===== src/rtl/facc_pkg.sv =====
`default_nettype none
// +----------------------------------------------------------------------------+
// | facc_pkg : shared types and constants for the FP accumulator               |
// | Revision : 1.0                                                             |
// +----------------------------------------------------------------------------+
package facc_pkg;

    localparam int EXP_WIDTH  = 8;
    localparam int MANT_WIDTH = 23;
    localparam int SIG_WIDTH  = MANT_WIDTH + 1;
    localparam int EXP_BIAS   = 127;
    localparam int EXP_MAX    = 2 * EXP_BIAS + 1;

    localparam logic [31:0] FP_NAN     = 32'h7FC0_0000;
    localparam logic [31:0] FP_POS_INF = 32'h7F80_0000;
    localparam logic [31:0] FP_ZERO    = 32'h0000_0000;

    typedef enum logic [2:0] {
        S_IDLE  = 3'd0,
        S_ALIGN = 3'd1,
        S_ADD   = 3'd2,
        S_NORM  = 3'd3,
        S_ROUND = 3'd4,
        S_OUT   = 3'd5
    } state_t;

endpackage
`default_nettype wire


===== src/rtl/facc_lzc.sv =====
`default_nettype none
// +----------------------------------------------------------------------------+
// | facc_lzc : leading-zero counter; returns WIDTH for an all-zero input       |
// | Revision : 1.0                                                             |
// +----------------------------------------------------------------------------+
module facc_lzc
    import facc_pkg::*;
#(
    parameter int WIDTH = SIG_WIDTH + 3,
    parameter int CW    = $clog2(WIDTH + 1)
) (
    input  logic [WIDTH-1:0] value,
    output logic [CW-1:0]    count
);

    // Scanning upward lets the highest set bit win.
    always_comb begin
        count = CW'(WIDTH);
        for (int i = 0; i < WIDTH; i++) begin
            if (value[i]) begin
                count = CW'(WIDTH - 1 - i);
            end
        end
    end

endmodule
`default_nettype wire


===== src/rtl/facc.sv =====
`default_nettype none
// +----------------------------------------------------------------------------+
// | facc : multi-cycle IEEE-754 single-precision group accumulator.            |
// |        Define FACC_ROUND_NEAREST_EN for round-to-nearest-even (else trunc). |
// | Revision : 1.0                                                             |
// +----------------------------------------------------------------------------+
module facc
    import facc_pkg::*;
#(
    parameter int GUARD_BITS = 3
) (
    input  logic        clk,
    input  logic        rst,
    input  logic        in_valid,
    output logic        in_ready,
    input  logic [31:0] in_data,
    input  logic        in_last,
    output logic        out_valid,
    input  logic        out_ready,
    output logic [31:0] out_data,
    output logic        busy
);

    localparam int W  = SIG_WIDTH + GUARD_BITS;
    localparam int CW = $clog2(W + 1);
    localparam int SW = $clog2(W);
    localparam int XW = EXP_WIDTH + 2;
    localparam logic [EXP_WIDTH-1:0] W_EXP = EXP_WIDTH'(W);

    state_t r_state, w_next;

    logic [31:0]   r_op, r_acc, r_spec_val;
    logic          r_last, r_nan, r_special, r_sign, r_sub;
    logic [XW-1:0] r_exp;
    logic [W-1:0]  r_big_sig, r_small_sig, r_norm;
    logic [W:0]    r_sum;

    // ---------------- state register and next-state ----------------
    always_ff @(posedge clk) begin
        if (rst) begin
            r_state <= S_IDLE;
        end else begin
            r_state <= w_next;
        end
    end

    always_comb begin
        w_next = r_state;
        case (r_state)
            S_IDLE:  if (in_valid) w_next = S_ALIGN;
            S_ALIGN: w_next = S_ADD;
            S_ADD:   w_next = S_NORM;
            S_NORM:  w_next = S_ROUND;
            S_ROUND: w_next = r_last ? S_OUT : S_IDLE;
            S_OUT:   if (out_ready) w_next = S_IDLE;
            default: w_next = S_IDLE;
        endcase
    end

    assign in_ready  = (r_state == S_IDLE);
    assign out_valid = (r_state == S_OUT);
    assign busy      = (r_state != S_IDLE);
    assign out_data  = out_valid ? (r_nan ? FP_NAN : r_acc) : FP_ZERO;

    // ---------------- ALIGN: classify, order by magnitude, shift ----------------
    logic [31:0]          w_op, w_big, w_small, w_spec_val;
    logic                 w_op_nan, w_op_inf, w_acc_inf, w_swap, w_special, w_nan_set;
    logic [W-1:0]         w_big_sig, w_small_sig, w_small_aligned, w_lost;
    logic [EXP_WIDTH-1:0] w_diff;

    // Zero and subnormal operands collapse to +0.
    assign w_op      = (r_op[30:23] == '0) ? FP_ZERO : r_op;
    assign w_op_nan  = (&w_op[30:23]) && (|w_op[22:0]);
    assign w_op_inf  = (w_op[30:0] == FP_POS_INF[30:0]);
    assign w_acc_inf = (r_acc[30:0] == FP_POS_INF[30:0]);
    assign w_swap    = (w_op[30:0] > r_acc[30:0]);
    assign w_big     = w_swap ? w_op : r_acc;
    assign w_small   = w_swap ? r_acc : w_op;
    assign w_diff    = w_big[30:23] - w_small[30:23];

    assign w_big_sig   = {|w_big[30:23], w_big[22:0], {GUARD_BITS{1'b0}}};
    assign w_small_sig = {|w_small[30:23], w_small[22:0], {GUARD_BITS{1'b0}}};

    assign w_nan_set  = w_op_nan || (w_acc_inf && w_op_inf && (r_acc[31] != w_op[31]));
    assign w_special  = w_op_nan || w_acc_inf || w_op_inf;
    assign w_spec_val = (w_op_nan || w_acc_inf) ? r_acc : w_op;

    always_comb begin
        w_small_aligned = '0;
        w_lost          = '0;
        if (w_diff >= W_EXP) begin
            w_small_aligned = {{(W-1){1'b0}}, |w_small_sig};
        end else begin
            w_small_aligned    = w_small_sig >> w_diff[SW-1:0];
            w_lost             = w_small_sig & ~({W{1'b1}} << w_diff[SW-1:0]);
            w_small_aligned[0] = w_small_aligned[0] | (|w_lost);
        end
    end

    // ---------------- NORM: leading-zero count ----------------
    logic [CW-1:0] w_lz;

    facc_lzc #(
        .WIDTH (W)
    ) u_lzc (
        .value (r_sum[W-1:0]),
        .count (w_lz)
    );

    // ---------------- ROUND: rounding increment and packing ----------------
    logic                 w_inc, w_zero;
    logic [SIG_WIDTH-1:0] w_rnd;
    logic [XW-1:0]        w_rexp;
    logic [31:0]          w_packed;

`ifdef FACC_ROUND_NEAREST_EN
    logic w_guard, w_rs;
    assign w_guard = r_norm[GUARD_BITS-1];
    assign w_rs    = |r_norm[GUARD_BITS-2:0];
    assign w_inc   = w_guard && (w_rs || r_norm[GUARD_BITS]);
`else
    logic w_unused_grs;
    assign w_unused_grs = ^r_norm[GUARD_BITS-1:0];
    assign w_inc        = 1'b0;
`endif

    // An all-ones fraction rounding up leaves a zero fraction and a carry.
    assign w_rnd  = {1'b0, r_norm[W-2:GUARD_BITS]} + SIG_WIDTH'(w_inc);
    assign w_rexp = r_exp + XW'(w_rnd[SIG_WIDTH-1]);
    assign w_zero = ~r_norm[W-1];

    always_comb begin
        w_packed = FP_ZERO;
        if (r_special) begin
            w_packed = r_spec_val;
        end else if (w_zero) begin
            w_packed = FP_ZERO;
        end else if (!w_rexp[XW-1] && (w_rexp >= XW'(EXP_MAX))) begin
            w_packed = {r_sign, FP_POS_INF[30:0]};
        end else if (w_rexp[XW-1] || (w_rexp == '0)) begin
            w_packed = FP_ZERO;
        end else begin
            w_packed = {r_sign, w_rexp[EXP_WIDTH-1:0], w_rnd[MANT_WIDTH-1:0]};
        end
    end

    // ---------------- datapath registers ----------------
    always_ff @(posedge clk) begin
        if (rst) begin
            r_op        <= FP_ZERO;
            r_last      <= 1'b0;
            r_acc       <= FP_ZERO;
            r_nan       <= 1'b0;
            r_special   <= 1'b0;
            r_spec_val  <= FP_ZERO;
            r_sign      <= 1'b0;
            r_sub       <= 1'b0;
            r_exp       <= '0;
            r_big_sig   <= '0;
            r_small_sig <= '0;
            r_sum       <= '0;
            r_norm      <= '0;
        end else begin
            case (r_state)
                S_IDLE: begin
                    if (in_valid) begin
                        r_op   <= in_data;
                        r_last <= in_last;
                    end
                end
                S_ALIGN: begin
                    r_nan       <= r_nan | w_nan_set;
                    r_special   <= w_special;
                    r_spec_val  <= w_spec_val;
                    r_sign      <= w_big[31];
                    r_sub       <= w_big[31] ^ w_small[31];
                    r_exp       <= XW'(w_big[30:23]);
                    r_big_sig   <= w_big_sig;
                    r_small_sig <= w_small_aligned;
                end
                S_ADD: begin
                    r_sum <= r_sub ? ({1'b0, r_big_sig} - {1'b0, r_small_sig})
                                   : ({1'b0, r_big_sig} + {1'b0, r_small_sig});
                end
                S_NORM: begin
                    if (r_sum[W]) begin
                        r_norm <= r_sum[W:1] | {{(W-1){1'b0}}, r_sum[0]};
                        r_exp  <= r_exp + XW'(1);
                    end else begin
                        r_norm <= r_sum[W-1:0] << w_lz;
                        r_exp  <= r_exp - XW'(w_lz);
                    end
                end
                S_ROUND: begin
                    r_acc <= w_packed;
                end
                S_OUT: begin
                    if (out_ready) begin
                        r_acc <= FP_ZERO;
                        r_nan <= 1'b0;
                    end
                end
                default: ;
            endcase
        end
    end

endmodule
`default_nettype wire


===== config.mk =====
export PLATFORM = ihp-sg13g2
export DESIGN_NAME = facc
export DESIGN_NICKNAME = d
export VERILOG_FILES = /design/src/rtl/facc_pkg.sv /design/src/rtl/facc_lzc.sv /design/src/rtl/facc.sv
export SDC_FILE = /design/constraint.sdc
export NUM_CORES = 1
export LEC_CHECK = 0
export BUFFER_PORTS_ARGS = -buffer_cell sg13g2_buf_4
export CORE_ASPECT_RATIO = 1.25
export CORE_MARGIN = 25
export CORE_UTILIZATION = 45
export DETAILED_ROUTE_END_ITERATION = 8
export SLEW_MARGIN = 30
export SYNTH_ARGS = -nofsm -noshare
export SYNTH_HDL_FRONTEND = slang
export SYNTH_SLANG_ARGS = --single-unit

===== constraint.sdc =====
create_clock -name clk -period 2.9 [get_ports clk]
set_input_delay 0.29 -clock clk [delete_from_list [all_inputs] [get_ports clk]]
set_output_delay 0.29 -clock clk [all_outputs]
set_load 0.05 [all_outputs]

==> results.py, run 1 <==
metrics = {
    "run_status": {
        "status": "finished, violations left",
        "violations": "negative setup slack",
    },
    "final_layout": {
        "utilization_pct": 51.7,
        "diodes": 0,
        "postLayoutCellArea_um2": 39000,
        "multi_input_area_um2": 20200,
        "final_cell_mix": "buf_1, nor2_1, nand2_1",
        "area_growth_pct": 14.0,
        "nFillCells": 4505,
        "final_common_cell": "buf_1",
        "layout.cells.non_filler": 3043,
        "regArea_um2": 10600,
        "drive_above_1_share_pct": 6.70,
        "num-nets-final": 3080,
    },
    "critical_path": {
        "timing.rr.end": "r_small_sig[0]",
        "startpoint_type": "register",
        "r2r_start": "r_op[26]",
        "reg2reg_depth": 20,
        "crit_required_ps": 3040,
        "rrSetupSlack_ps": -100,
        "cp-end-kind": "register",
        "arrival_ps": 3140,
        "worstPathMaxFanout": 8,
        "worstSetupPathType": "register to register",
    },
    "power": {
        "power_density_nw_per_um2": 283,
        "peakVddDrop_mv": 14.6,
        "p_leak_uw": 2.44,
    },
    "timing": {
        "final_hold_viol_count": 0,
        "max_slew.worst_pin.slew_ps": 646,
        "max_freq_mhz": 333,
        "drv_fanout": 0,
        "rsz0062_at_grt": "true",
        "setup_slack_ps": -101,
        "post-route-period-util_pct": 103,
        "setup_viol": 16,
        "relSlewSlack_pct": 74.3,
        "drv_slew": 0,
        "skew_ps": 8.76,
        "period_needed_ps": 3000,
    },
    "detailed_routing": {
        "drt-initial-drc-count": 1738,
        "routedWlPerCell_um": 31.0,
        "wl_mm": 94.3,
        "final_antenna_net_count": 0,
        "drtPass1Iterations": 5,
        "drcViolationCount": 0,
        "avgViaCountPerCell": 6.74,
        "vias": 20513,
    },
    "place": {
        "dp.cells": 2971,
        "placed_area_um2": 37000,
        "hpwl_mm": 77.5,
        "place_congestion": 0.589,
        "io_buffers": 71,
    },
    "clocking": {
        "hold_buffers": 0,
        "htreeDepth": 2,
        "cts_sinks": 217,
        "cts_tree": "done",
        "cts-root-buf": "buf_16",
        "numCtsBuffers": 33,
        "cts_buffer_depth": 3,
        "clk_latency_ps": 260,
        "clk_pin_slew_ps": 30,
    },
    "run": {
        "maxCapViolations": 0,
    },
    "global_route": {
        "globalRouteTotalUtil_pct": 11.3,
        "antenna_found_initial": 0,
        "grt_pass1_wl_mm": 139,
        "grt_pass1_vias": 19167,
        "overflow": 0,
        "grt_start_max_net_pins": 9,
    },
    "synthesis": {
        "synth_area_leaders": "dfrbpq_1, mux2_1, nor2_1",
        "synth_xor_area_share_pct": 2.50,
        "seq_area_frac_synth_pct": 31.1,
        "yosys.area_share.simple_pct": 28.1,
        "syn-instance-count": 2629,
        "yosysUniqueCellTypes": 41,
        "muxShareOfSynthArea_pct": 11.0,
        "yosysWarnings": 1,
        "synth_largest_area_cell": "dfrbpq_1",
        "avgSynthCellArea_um2": 13.0,
        "synth_compound_area_share_pct": 17.0,
        "synth-seq-cells": 217,
        "netlist.area_leader.share_pct": 31.1,
        "synth_comb_area_leader": "simple AND/OR/NAND/NOR gates",
        "syn_area_um2": 34200,
    },
    "floorplan": {
        "coreArea_um2": 75400,
        "die-width_um": 297,
        "initial_utilization_pct": 45.4,
        "die_area_um2": 106000,
        "tapCellCount": 0,
        "pin_count": 72,
        "fp-row-count": 81,
        "fp.dieH_um": 358,
    },
    "min_path": {
        "hp-class": "primary input to register",
        "whs_path_depth": 3,
        "holdPathEnd": "r_op[29]",
        "hold_start": "in_data[29]",
    },
}
## repair_timing
item | CTS | global route
pin swaps | 14 | 46
endpoints found under the setup margin | 24 | 55
setup buffers | 15 | 23
resized for setup | 18 | 30
## synthesized netlist by cell type (all sizes together)
cell,instances
nand3b,16
or4,9
tiehi,1
nor2b,53
inv,94
mux4,14
xnor2,45
nand4,32
mux2,179
a22oi,110
a21o,33
o21ai,190
nor3,134
a221oi,46
nor2,360
nand2,249
and4,9
nor4,41
xor2,14
nand2b,62
or3,15
dfrbpq,217
a21oi,197
and3,12
buf,358
or2,19
nand3,42
and2,78
## critical path, cell delays in order, from the launching register on
cell and delay (ps):
dfrbpq_1 180, nor4_2 160, buf_1 110, and3_2 200
buf_1 100, o21ai_1 70, a221oi_1 160, o21ai_1 120
a21o_1 150, a221oi_1 160, nand2b_2 180, buf_8 100
buf_2 80, buf_4 120, mux2_1 210, or4_1 220
or3_1 160, nor4_1 160, nor2b_1 90, a22oi_1 100
o21ai_1 60
## power by group
part           internal (uW)  switching [uW]
Combinational           1750            2140
Clock                   1710             953
Sequential              4320             156
## sequential cells by signal, summed over array words and instances (netlist names)
name and cells:
r_small_sig 27, r_big_sig 24, r_norm 24, r_acc 32
r_state 3, r_exp 10, r_sign 1, r_nan 1
r_last 1, r_special 1, r_sum 28, r_op 32
r_spec_val 32, r_sub 1
## cell type report
cell class              instances  share of cell area (%)
repair buffers                521                    11.7
tie cells                     217                    4.04
flip-flops and latches        217                    27.3
inverters                      94                    1.32
clock inverters                 1                  0.0140
clock buffers                  34                    3.95
multi-input cells            1959                    51.7
## cells by family (layout without fill, tap and decap cells)
family | Yosys count | in the layout
AO/OA/AOI/OAI | 576 | 576
XOR/XNOR | 59 | 59
buffers and inverters | 452 | 650
flip-flops | 217 | 217
multiplexers | 193 | 193
other | 1 | 217
AND/OR/NAND/NOR | 1131 | 1131
## metrics by stage
step | worst slack [ps] | hold WS, ps | total power [uW] | TNS [ps]
after floorplan | 24.2 | 274 | 7270 | 0
after global placement | -10.9 | 292 | 8110 | -22.5
after detailed placement | -138 | 291 | 8180 | -1240
after CTS | 1.21 | 154 | 10900 | 0
after global routing | -245 | 159 | 11400 | -5430
final | -101 | 202 | 11000 | -779
## layer usage
| metal | track usage (%) | routed length (um) | vias up |
|---|---|---|---|
| Metal1 | - | - | 9758 |
| Metal2 | 29.4 | 46700 | 9644 |
| Metal3 | 15.4 | 37200 | 1095 |
| Metal4 | 2.01 | 10400 | 16 |
| Metal5 | 0 | 66 | - |
## worst max-delay path by stage
stage	from	end	cells past startpoint
floorplan	r_op[24]	r_small_sig[0]	22
global placement	r_op[24]	r_small_sig[0]	18
detailed placement	r_op[24]	r_small_sig[0]	21
CTS	r_op[28]	r_small_sig[7]	20
global route	r_op[29]	r_small_sig[4]	22
finish	r_op[26]	r_small_sig[0]	20
No activity file was read; power rests on OpenSTA's default activity.
==> inputs of run 2 (changes only) <==
- CTS_BUF_LIST: not set -> sg13g2_buf_2
- REMOVE_ABC_BUFFERS: not set -> 1
- TNS_END_PERCENT: not set -> 20
==> results.py, run 2 (synthesis results as in run 1) <==
metrics = {
    "critical_path": {
        "crit_cells": 19,
        "crit_slowest_cell": "a221oi_1",
        "arrival_ps": 3390,
        "slowest_delay_ps": 230,
        "critical_path_buf_inv_count": 6,
        "worstPathMaxFanout": 8,
        "worstSetupPathType": "register to register",
        "cp-end-kind": "register",
        "cpMostUsedCell": "o21ai_1",
        "reg2reg_depth": 19,
        "path_delay_family": "simple AND/OR/NAND/NOR gates",
        "crit_chain": "nor4_2, buf_2, and3_2, buf_2, o21ai_1, a22oi_1, and4_1, and4_1, or2_1, nor2_2, buf_1, o21ai_1, xor2_1, buf_4, buf_1, buf_8, nor2_1, a221oi_1, o21ai_1",
        "startpoint_type": "register",
        "crit_required_ps": 3290,
    },
    "detailed_routing": {
        "vias": 20453,
        "drt-initial-drc-count": 1842,
        "wl_mm": 93.4,
        "drcViolationCount": 0,
        "drtPass1Iterations": 5,
        "avgViaCountPerCell": 6.56,
        "routedWlPerCell_um": 29.9,
        "final_antenna_net_count": 0,
    },
    "final_layout": {
        "num-nets-final": 3118,
        "drive_above_1_share_pct": 8.02,
        "area_growth_pct": 13.4,
        "layout.cells.non_filler": 3118,
        "diodes": 0,
        "final_common_cell": "buf_1",
        "final_cell_mix": "buf_1, nor2_1, nand2_1",
        "utilization_pct": 51.5,
        "top_regs": "r_acc (32), r_op (32), r_spec_val (32)",
    },
    "floorplan": {
        "die_area_um2": 106000,
        "die-width_um": 297,
        "pin_count": 72,
        "fp-row-count": 81,
        "tapCellCount": 0,
        "initial_utilization_pct": 45.4,
        "coreArea_um2": 75400,
        "fp.dieH_um": 358,
    },
    "clocking": {
        "cts_buffer_depth": 3,
        "cts-root-buf": "buf_2",
        "numCtsBuffers": 60,
        "cts_sinks": 217,
        "cts_tree": "done",
        "htreeDepth": 3,
        "clk_latency_ps": 530,
        "clk_pin_slew_ps": 60,
    },
    "min_path": {
        "hp-class": "register to register",
        "whs_path_depth": 2,
    },
    "global_route": {
        "busiest_layer": "Metal2",
        "metal4_usage_pct": 2.11,
        "overflow": 0,
        "grt_pass1_wl_mm": 138,
        "grt_start_max_net_pins": 9,
        "use_metal2_pct": 29.6,
        "metal3_usage_pct": 15.1,
        "globalRouteTotalUtil_pct": 11.2,
        "grt_pass1_vias": 19356,
        "antenna_found_initial": 2,
    },
    "power": {
        "p_leak_uw": 2.43,
        "power_density_nw_per_um2": 250,
        "peakVddDrop_mv": 4.99,
    },
    "run_status": {
        "status": "finished, violations left",
        "violations": "negative setup slack",
    },
    "timing": {
        "setup_viol": 20,
        "fin_tns_setup_ps": -709,
        "relSlewSlack_pct": 73.5,
        "max_freq_mhz": 333,
        "holdWs_ps": 294,
        "post-route-period-util_pct": 103,
        "period_needed_ps": 3000,
        "max_slew.worst_pin.slew_ps": 664,
        "rsz0062_at_grt": "true",
        "setup_slack_ps": -98.9,
        "drv_slew": 0,
        "final_hold_viol_count": 0,
        "skew_ps": 52.5,
        "drv_fanout": 0,
    },
    "place": {
        "pre_cts_slack_ps": -104,
        "place_congestion": 0.564,
        "io_buffers": 71,
        "dp.cells": 2936,
        "hpwl_mm": 75.9,
    },
    "run": {
        "maxCapViolations": 0,
    },
}
==> run 2: cell types whose count changed in the layout (fill, tap and decap cells not counted), sizes merged <==
cell and change:
dlygate4sd3 +36, inv +33, buf +6
==> run 2: power breakdown <==
part	internal, uW	switching (uW)
Combinational	1810	2130
Clock	486	845
Sequential	4280	146
Total	6580	3120
==> run 2: worst paths after layout <==
path	startpoint	endpoint	slack [ps]
max reg2reg	r_op[28]	r_small_sig[5]	-100
min	r_small_sig[23]	r_small_sig[23]	290
min reg2reg	r_small_sig[23]	r_small_sig[23]	290
max	r_op[28]	r_small_sig[5]	-100
==> run 2: per-stage QoR <==
stage	power (uW)	instance area [um2]
floorplan	7030	32800
global placement	8080	36700
detailed placement	8130	36700
CTS	9470	38400
global route	10100	38800
finish	9700	38800
==> run 2: worst min-delay path, delay by kind of cell (launching register included) <==
kind	cells	cell delay (ps)
compound gates	1	40
simple gates	1	40
flops	1	190
==> run 2: repair_timing <==
item                                   CTS  global route
setup buffers                           28            23
gates resized for setup                  9            53
endpoints found under the hold margin   35             2
pin swaps                                9            31
setup endpoints to repair               16            52
hold buffers                            35             1
==> run 2: metal layers <==
layer / wire (um) / vias to the layer above
Metal3: 36000 / 1098
Metal2: 46500 / 9466
Metal5: 88 / -
Metal1: - / 9866
Metal4: 10700 / 23
==> run 2: layout make-up <==
type                       count  area, um2
inverter                      94        513
clock buffer                  65        590
clock inverter                34        221
tie                          217       1570
sequential                   217      10600
fill                        4545      36600
timing repair buffer         532       5050
multi-input combinational   1959      20200
==> inputs of run 3 (changes only) <==
- clock period: 2.9 -> 2.5 ns (I/O delays scaled with it)
==> results.py, run 3 (synthesis results as in run 1) <==
metrics = {
    "critical_path": {
        "worstPathMaxFanout": 7,
        "rrSetupSlack_ps": -610,
        "timing.rr.end": "r_small_sig[5]",
        "reg2reg_depth": 23,
        "worstSetupPathType": "register to register",
        "cp-end-kind": "register",
        "startpoint_type": "register",
        "r2r_start": "r_op[27]",
        "arrival_ps": 3480,
        "crit_required_ps": 2880,
    },
    "min_path": {
        "hold_start": "rst",
        "whs_path_depth": 3,
        "hp-class": "primary input to register",
        "holdPathEnd": "r_sum[0]",
    },
    "timing": {
        "max_slew.worst_pin.slew_ps": 557,
        "setup_slack_ps": -605,
        "holdWs_ps": 136,
        "post-route-period-util_pct": 124,
        "rsz0062_at_grt": "true",
        "relSlewSlack_pct": 77.8,
        "drv_fanout": 0,
        "skew_ps": 62.3,
        "period_needed_ps": 3110,
        "max_freq_mhz": 322,
        "final_hold_viol_count": 0,
        "setup_viol": 44,
        "drv_slew": 0,
    },
    "run_status": {
        "status": "finished, violations left",
        "violations": "negative setup slack",
    },
    "global_route": {
        "antenna_found_initial": 2,
        "grt_pass1_vias": 20459,
        "globalRouteTotalUtil_pct": 11.6,
        "overflow": 0,
        "grt_start_max_net_pins": 9,
        "grt_pass1_wl_mm": 144,
    },
    "clocking": {
        "cts_buffer_depth": 3,
        "clk_pin_slew_ps": 70,
        "htreeDepth": 3,
        "cts_tree": "done",
        "clk_latency_ps": 530,
        "cts-root-buf": "buf_2",
        "cts_sinks": 217,
        "numCtsBuffers": 59,
    },
    "detailed_routing": {
        "wl_metal3_mm": 37.2,
        "wl_metal4_mm": 11.7,
        "drtPass1Iterations": 5,
        "final_antenna_net_count": 0,
        "drcViolationCount": 0,
        "avgViaCountPerCell": 6.38,
        "vias": 21310,
        "wl_metal2_mm": 47.4,
        "routedWlPerCell_um": 28.9,
        "drt-initial-drc-count": 1788,
        "wl_mm": 96.5,
    },
    "power": {
        "peakVddDrop_mv": 7.01,
        "intPower_uw": 7930,
        "pwr-share-seq_pct": 43.8,
        "p_clk_share_pct": 12.6,
        "pwr-share-comb_pct": 43.5,
        "netSwitchingFraction_pct": 32.1,
        "switching_power_uw": 3740,
        "power_density_nw_per_um2": 286,
        "p_leak_uw": 2.34,
    },
    "run": {
        "maxCapViolations": 0,
    },
    "final_layout": {
        "final_cell_mix": "buf_1, nor2_1, nand2_1",
        "top_regs": "r_acc (32), r_op (32), r_spec_val (32)",
        "nFillCells": 4423,
        "postLayoutCellArea_um2": 40800,
        "num-nets-final": 3347,
        "area_growth_pct": 19.1,
        "drive_above_1_share_pct": 9.43,
        "layout.cells.non_filler": 3341,
        "final_common_cell": "buf_1",
        "diodes": 0,
    },
    "floorplan": {
        "fp.dieH_um": 358,
        "pin_count": 72,
        "die-width_um": 297,
        "die_area_um2": 106000,
        "fp-row-count": 81,
        "coreArea_um2": 75400,
        "tapCellCount": 0,
        "initial_utilization_pct": 45.4,
    },
    "place": {
        "dp.cells": 3160,
        "place_congestion": 0.577,
        "placed_area_um2": 38500,
        "io_buffers": 71,
        "hpwl_mm": 78.5,
    },
}
## run 3: changes by cell type in the layout (fill, tap and decap cells not counted), moves of 5 or more
cell    delta
buf_1    +190
buf_2     +26
buf_8     +11
inv_2      -5
mux2_1     -5
mux2_2     +5
nor2_1    -15
nor2_2    +15
nor3_1     -6
nor3_2     +6
## run 3: final cells by class
cell class | instances | area (um2) | area share, %
timing repair buffer | 762 | 6970 | 17.1
clock buffer | 65 | 590 | 1.45
tie | 217 | 1570 | 3.86
sequential | 217 | 10600 | 26.1
inverter | 94 | 513 | 1.26
multi-input combinational | 1959 | 20300 | 49.9
clock inverter | 27 | 158 | 0.387
## run 3: metal layers
layer / vias up / track usage [%] / share of wire, %
Metal1: 10302 / - / -
Metal2: 9767 / 30.1 / 49
Metal3: 1215 / 15.8 / 39
Metal4: 26 / 2.56 / 12
Metal5: - / 0 / 0.12
## run 3: power groups by stage
stage / logic [uW] / registers, uW / clock network, uW
floorplan: 2960 / 5200 / 0
global placement: 4420 / 5190 / 0
detailed placement: 4490 / 5200 / 0
CTS: 4710 / 5120 / 1470
global route: 5420 / 5130 / 1630
finish: 5080 / 5120 / 1480
## run 3: per-stage QoR
| step | total power (uW) | TNS (ps) | setup WS, ps | util (%) |
|---|---|---|---|---|
| after global routing | 12200 | -26040 | -785 | 54.1 |
| after global placement | 9610 | -9760 | -424 | 51.0 |
| after CTS | 11300 | -9790 | -375 | 53.5 |
| after floorplan | 8150 | -118010 | -2500 | - |
| final | 11700 | -16230 | -605 | 54.1 |
| after detailed placement | 9690 | -13920 | -506 | 51.0 |
## run 3: worst max path at each step
stage / start / slack [ps] / endpoint / cells after the start
finish: r_op[27] / -610 / r_small_sig[5] / 23
global placement: r_op[23] / -420 / r_small_sig[2] / 19
detailed placement: r_op[23] / -510 / r_small_sig[2] / 19
global route: r_op[27] / -790 / r_small_sig[2] / 22
CTS: r_op[24] / -370 / r_small_sig[2] / 19
floorplan: r_op[26] / -2500 / r_small_sig[2] / 16
## run 3: critical path, stage by stage (launching register included)
cell      delay [ps]
dfrbpq_2         200
nor4_2           170
buf_1            110
nand3_1           80
buf_4            120
buf_1             80
a21o_1           120
a22oi_1          110
and4_1           190
a21o_1           120
a221oi_1          60
buf_2            120
buf_1             80
buf_1             70
or4_1            220
o21ai_1           70
buf_1            110
xor2_1           160
buf_4            170
buf_1            130
buf_4            140
nor2_1            90
a221oi_1         180
o21ai_1           90
## run 3: repair_timing
action	4_1_cts	5_1_grt
endpoints found under the hold margin	35	0
pin swaps	36	51
setup buffers	49	12
hold buffers	35	0
endpoints found under the setup margin	70	86
gates resized for setup	49	72
gates cloned	0	0
